<file path="config.mk">
export PLATFORM = ihp-sg13g2
export DESIGN_NAME = data_compare4_flat
export DESIGN_NICKNAME = d
export VERILOG_FILES = /design/src/rtl/data_compare4_if.sv /design/src/rtl/data_compare4.sv /design/src/flat_wrapper.sv
export SDC_FILE = /design/constraint.sdc
export NUM_CORES = 1
export LEC_CHECK = 0
export BUFFER_PORTS_ARGS = -buffer_cell sg13g2_buf_2
export CORE_AREA = 18 18 81 84
export DETAILED_ROUTE_END_ITERATION = 8
export DIE_AREA = 0 0 99 102
export GPL_ROUTABILITY_DRIVEN = 0
export PLACE_DENSITY_LB_ADDON = 0.25
export SLEW_MARGIN = 20
export SYNTH_ARGS = -nofsm -noshare
export SYNTH_HDL_FRONTEND = slang
export SYNTH_SLANG_ARGS = --single-unit
</file>
<file path="constraint.sdc">
create_clock -name iClk -period 0.84 [get_ports iClk]
set_input_delay 0.084 -clock iClk [delete_from_list [all_inputs] [get_ports iClk]]
set_output_delay 0.084 -clock iClk [all_outputs]
set_load 0.1 [all_outputs]
</file>
<file path="src/rtl/data_compare4_if.sv">
// Operand/cascade bus for the registered 4-bit magnitude comparator.
// The master drives both operands and the cascade input; the slave returns
// the registered GT/EQ/LT result.
interface data_compare4_if;
    logic [3:0] iData_a;   // operand A, unsigned
    logic [3:0] iData_b;   // operand B, unsigned
    logic [2:0] iData;     // cascade in: [2]=GT, [1]=EQ, [0]=LT
    logic [2:0] oData;     // registered result, same encoding

    modport master (
        output iData_a,
        output iData_b,
        output iData,
        input  oData
    );

    modport slave (
        input  iData_a,
        input  iData_b,
        input  iData,
        output oData
    );
endinterface

</file>
<file path="src/rtl/data_compare4.sv">
// Registered 4-bit unsigned magnitude comparator with cascade input, in the
// style of the 74LS85. Unequal operands decide the result directly; equal
// operands defer to the cascade input from the less-significant stage.
// One cycle of latency, no combinational path from inputs to oData.
module data_compare4 (
    input  logic           iClk,
    input  logic           iRst_n,
    data_compare4_if.slave bus
);

    logic [2:0] nextResult;
    logic [2:0] resultP0;

    // Resolve the cascade input when the local operands tie. EQ wins over
    // anything else; a lone GT or LT passes through; all-zero or GT+LT is an
    // undefined cascade and yields "no result" so the output never goes
    // multi-hot.
    function automatic logic [2:0] resolveCascade(input logic [2:0] cascade);
        logic [2:0] resolved;
        resolved = 3'b000;
        if (cascade[1]) begin
            resolved = 3'b010;
        end else if (cascade == 3'b100) begin
            resolved = 3'b100;
        end else if (cascade == 3'b001) begin
            resolved = 3'b001;
        end
        return resolved;
    endfunction

    // Combinational compare of this stage's operands.
    always_comb begin
        nextResult = 3'b000;
        if (bus.iData_a > bus.iData_b) begin
            nextResult = 3'b100;
        end else if (bus.iData_a < bus.iData_b) begin
            nextResult = 3'b001;
        end else begin
            nextResult = resolveCascade(bus.iData);
        end
    end

    // Stage 0 output register; reset has priority over the compare.
    always_ff @(posedge iClk) begin
        if (!iRst_n) begin
            resultP0 <= 3'b000;
        end else begin
            resultP0 <= nextResult;
        end
    end

    assign bus.oData = resultP0;

endmodule

</file>
<file path="src/flat_wrapper.sv">
// flat-port wrapper written by rule: the top's interface ports become plain ports
module data_compare4_flat 
  (iClk, iRst_n, bus_iData_a, bus_iData_b, bus_iData, bus_oData);
  data_compare4_if bus_i ();
  input  logic iClk;
  input  logic iRst_n;
  input wire logic [$bits(bus_i.iData_a)-1:0] bus_iData_a;
  input wire logic [$bits(bus_i.iData_b)-1:0] bus_iData_b;
  input wire logic [$bits(bus_i.iData)-1:0] bus_iData;
  output wire logic [$bits(bus_i.oData)-1:0] bus_oData;
  assign bus_i.iData_a = bus_iData_a;
  assign bus_i.iData_b = bus_iData_b;
  assign bus_i.iData = bus_iData;
  assign bus_oData = bus_i.oData;
  data_compare4 u_core (.iClk(iClk), .iRst_n(iRst_n), .bus(bus_i));
endmodule
</file>
==> impl_metrics.tcl, run 1 <==
set metrics [dict create \
    cp_num_buf_inv 1 \
    finalPower_mw 0.421 \
    wl_per_cell_microns 19.8 \
    ctsLongestPathBuffers 2 \
    syn_area_per_cell_sq_um 14.2 \
    status "finished, final reports clean" \
    min_path_type "in2reg" \
    rows 17 \
    cp_top_family "simple AND/OR/NAND/NOR gates" \
    htree_levels 1 \
    final_cell_mix "buf_2, xnor2_1, inv_1, nor2_1" \
    yosysTopAreaCellShare 0.370 \
    grt_first_pass_wirelength_microns 1580 \
    wl_metal2_microns 552 \
    maxSlewHeadroom 0.913 \
    port_buffers 15 \
    gr-total-overflow 0 \
    nWellTaps 0 \
    critical_path_arrival_ns 0.69 \
    critPathSlowestCell "and4_1" \
    first_iter_violations 3 \
    wl_microns 972 \
    setup_viol 0 \
    cts_setup_buffers 0 \
    vdd_ir_drop_max_v 0.00159 \
    worst_slack_ns 0.162 \
    metal4WireLength_microns 0 \
    yosys-top-cells-area "dfrbpq_1, xnor2_1, and4_1, nor2_1, inv_1" \
    cp.required_ns 0.86 \
    max_freq_mhz 1470 \
    netlist_area_sq_um 397 \
    n_antenna_cell 0 \
    end_kind "flop" \
    die_area_sq_um 10100 \
    seq_area_frac_synth 0.370 \
    multi_input_area_sq_um 227 \
    setup.worst_path.start_class "input port" \
    hold_buffers 0 \
    vias_per_cell 4.47 \
    dp_hpwl_microns 878 \
    max_stage_delay_ns 0.20 \
    hold_viol 0 \
    syn_inst 28 \
    yosysWarnings 1 \
    numCtsBuffers 3 \
    p_leak_nw 213 \
    first_pass_iters 2 \
    yosysTopAreaCell "dfrbpq_1" \
    metal3_length_microns 420 \
    crit_top_cell "and4_1" \
    cts_tree "done" \
    ys_ff_latch 3 \
    core-area_sq_um 4010 \
    layout_min_cycle_time_ns 0.678 \
    final_util 0.145 \
    final_nets 63 \
    cts_resized 0 \
    fp.dieH_microns 102 \
    grt_start_max_net_pins 4 \
    io_pins 16 \
    start_util 0.0991 \
    die_x_microns 99 \
    fillers 311 \
    ant_nets 0 \
    syn2layout_area_growth_pct 46.1 \
    drive_gt1_frac 0.367 \
    root_buffer "buf_2" \
    vias 219 \
    drv_fanout 0 \
    antenna_found_initial 0 \
    dpl_worst_slack_ns 0.0237 \
    maxCapViolations 0 \
    tns_ns 0 \
    hold_end "u_core.bus.oData[1]" \
    path_cells "buf_2 -> xnor2_1 -> and4_1 -> and4_1 -> a21o_1" \
    slew_viol_final 0 \
    grt_pass1_vias 258 \
    cts_sinks 3 \
    largest_reg_flops 3 \
    worst_slew_pin_slew_ns 0.219 \
    rsz0062_at_grt "false" \
    power_density_nw_per_um2 725 \
    synth_cell_types 16 \
    worstHoldStart "bus_iData[1]" \
    cp_max_fo 3 \
    drc_errors 0 \
    crit_type "in2reg" \
    min_path_cells 2 \
    layout_commonest_cell "buf_2" \
    fin_crit_sh 0.808 \
    clk_pin_slew_ns 0.03 \
    grt_usage 0.0155 \
    seqCellArea_sq_um 147 \
]
==> layout make-up <==
cell class / instances / share of cell area
Inverter: 3 / 0.0281
Clock inverter: 1 / 0.00938
Multi-Input combinational cell: 21 / 0.391
Sequential cell: 3 / 0.253
Tie cell: 3 / 0.0375
Clock buffer: 3 / 0.0469
Timing Repair Buffer: 15 / 0.234
==> logic make-up (layout without fill, tap and decap cells) <==
| group | after synthesis | after routing | synth area share |
|---|---|---|---|
| XOR/XNOR | 4 | 4 | 0.146 |
| AND/OR/NAND/NOR | 13 | 13 | 0.311 |
| flip-flops | 3 | 3 | 0.370 |
| buffers and inverters | 3 | 22 | 0.0411 |
| other | 1 | 3 | 0.0183 |
| AO/OA/AOI/OAI | 4 | 4 | 0.114 |
==> power by group <==
group	internal, mW	switching [mW]
registers	0.204	0.00104
clock network	0.0732	0.0461
logic	0.0358	0.0606
==> cell usage after synthesis <==
cell type	count
nor2_1	4
xnor2_1	4
dfrbpq_1	3
inv_1	3
and4_1	2
nand2_1	2
a21o_1	1
a21oi_1	1
a221oi_1	1
and3_1	1
nand2b_1	1
nand4_1	1
nor2b_1	1
nor3_1	1
o21ai_1	1
tiehi	1
==> stage by stage <==
stage | instance area, sq um | hold WS, ns | instances
floorplan | 412 | 0.174 | 30
global placement | 548 | 0.261 | 45
detailed placement | 548 | 0.259 | 45
CTS | 581 | 0.112 | 49
global route | 581 | 0.117 | 49
finish | 581 | 0.115 | 49
==> per-layer routing <==
layer   up-vias  share of wire  global-route usage
Metal2       83           0.57              0.0343
Metal4        0              0                   0
Metal1      136              -                   -
Metal3        0           0.43              0.0282
Metal5        -              0                   0
==> worst max-delay path by stage <==
stage              startpoint                  end  slack (ns)  depth (start not counted)
6_report       bus_iData_b[3]  u_core.bus.oData[0]        0.16                          5
5_1_grt        bus_iData_b[3]  u_core.bus.oData[0]        0.09                          5
4_1_cts        bus_iData_b[3]  u_core.bus.oData[0]        0.16                          5
3_5_place_dp   bus_iData_b[3]  u_core.bus.oData[0]        0.02                          5
3_3_place_gp   bus_iData_a[3]  u_core.bus.oData[0]        0.01                          5
2_1_floorplan  bus_iData_a[3]  u_core.bus.oData[0]        0.16                          4
Note: power is estimated with default switching activity, not from simulation.
==> run 2, diff against run 1 <==
clock period = 0.8 ns   (was 0.84 ns; I/O delays follow)
==> impl_metrics.tcl, run 2 (synthesized netlist as in run 1, its figures left out) <==
set metrics [dict create \
    vias_per_cell 4.31 \
    layout_commonest_cell "buf_2" \
    io_pins 16 \
    end_kind "flop" \
    min_path_cells 2 \
    ant_nets 0 \
    cts_resized 0 \
    drv_fanout 0 \
    start_util 0.0991 \
    dp_hpwl_microns 895 \
    nWellTaps 0 \
    wl_per_cell_microns 19.4 \
    critPathSlowestCell "nand4_1" \
    drc_errors 0 \
    place_area_sq_um 562 \
    final_nets 65 \
    core-area_sq_um 4010 \
    cts_sinks 3 \
    grt_pass1_vias 245 \
    final_cell_mix "buf_2, xnor2_1, inv_1, nor2_1" \
    port_buffers 15 \
    die_x_microns 99 \
    cp_max_fo 2 \
    grt_start_max_net_pins 4 \
    largest_reg_flops 3 \
    final_area_sq_um 595 \
    wl_metal2_microns 609 \
    worstHoldStart "bus_iData[1]" \
    vdd_ir_drop_max_v 0.000911 \
    hold_end "u_core.bus.oData[1]" \
    fillers 312 \
    vias 220 \
    syn2layout_area_growth_pct 49.8 \
    maxCapViolations 0 \
    critical_path_arrival_ns 0.63 \
    first_pass_iters 2 \
    grt_usage 0.0148 \
    top_layer "Metal3" \
    first_iter_violations 6 \
    seqCellArea_sq_um 147 \
    max_freq_mhz 1570 \
    fp.dieH_microns 102 \
    power_density_nw_per_um2 740 \
    hold_buffers 0 \
    fin_crit_sh 0.796 \
    crit_type "in2reg" \
    wl_microns 989 \
    gr-total-overflow 0 \
    worst_slew_pin_slew_ns 0.215 \
    path_cells "buf_2 -> nor2b_1 -> o21ai_1 -> nand4_1 -> a221oi_1" \
    drive_gt1_frac 0.353 \
    max_stage_delay_ns 0.16 \
    cp_top_family "compound AO/OA/AOI/OAI gates" \
    numCtsBuffers 3 \
    die_area_sq_um 10100 \
    cp.required_ns 0.79 \
    maxSlewHeadroom 0.914 \
    rsz0062_at_grt "false" \
    tns_ns 0 \
    slew_viol_final 0 \
    rows 17 \
    root_buffer "buf_2" \
    setup_viol 0 \
    multi_input_area_sq_um 227 \
    hold_viol 0 \
    layout_min_cycle_time_ns 0.637 \
    min_path_type "in2reg" \
    metal3_length_microns 379 \
    htree_levels 1 \
    cts_setup_buffers 0 \
    cp_num_buf_inv 1 \
    clk_pin_slew_ns 0.03 \
    setup.worst_path.start_class "input port" \
    grt_first_pass_wirelength_microns 1480 \
    cts_tree "done" \
    status "finished, final reports clean" \
    metal4WireLength_microns 0 \
    antenna_found_initial 0 \
    p_leak_nw 212 \
    ctsLongestPathBuffers 2 \
    n_antenna_cell 0 \
]
==> run 2: changes by cell type in the layout (fill, tap and decap cells not counted) <==
| cell | change |
|---|---|
| buf_1 | +2 |
==> run 2: stage by stage <==
stage	cells	utilization	power [mW]	hold slack (ns)	setup slack, ns
detailed placement	47	0.140	0.321	0.262	0.00774
CTS	51	0.148	0.446	0.119	0.148
global placement	47	0.140	0.320	0.258	0.0130
finish	51	0.148	0.440	0.117	0.163
floorplan	30	-	0.281	0.170	0.129
global route	51	0.148	0.468	0.116	0.0777
==> run 2: where the power goes <==
group	internal [mW]	switching (mW)
Clock	0.0767	0.0453
Combinational	0.0390	0.0634
Sequential	0.215	0.00126
==> run 2: layout make-up <==
type                    count  share of cell area
inverters                   3              0.0274
tie cells                   3              0.0366
flip-flops and latches      3               0.247
clock buffers               3              0.0457
clock inverters             1             0.00915
multi-input cells          21               0.381
repair buffers             17               0.253
==> run 2: how the worst max path moves through the flow <==
stage | endpoint | startpoint | cells past startpoint | slack, ns
floorplan | u_core.bus.oData[0] | bus_iData_a[3] | 4 | 0.13
global placement | u_core.bus.oData[2] | bus_iData_b[0] | 5 | 0.01
detailed placement | u_core.bus.oData[2] | bus_iData_b[0] | 5 | 0.008
CTS | u_core.bus.oData[2] | bus_iData_b[0] | 5 | 0.15
global route | u_core.bus.oData[2] | bus_iData_b[0] | 5 | 0.08
finish | u_core.bus.oData[2] | bus_iData_b[0] | 5 | 0.16
==> run 2: per-layer routing <==
| metal | vias up | GRT usage |
|---|---|---|
| Metal1 | 139 | - |
| Metal2 | 81 | 0.0400 |
| Metal3 | 0 | 0.0212 |
| Metal4 | 0 | 0 |
| Metal5 | - | 0 |
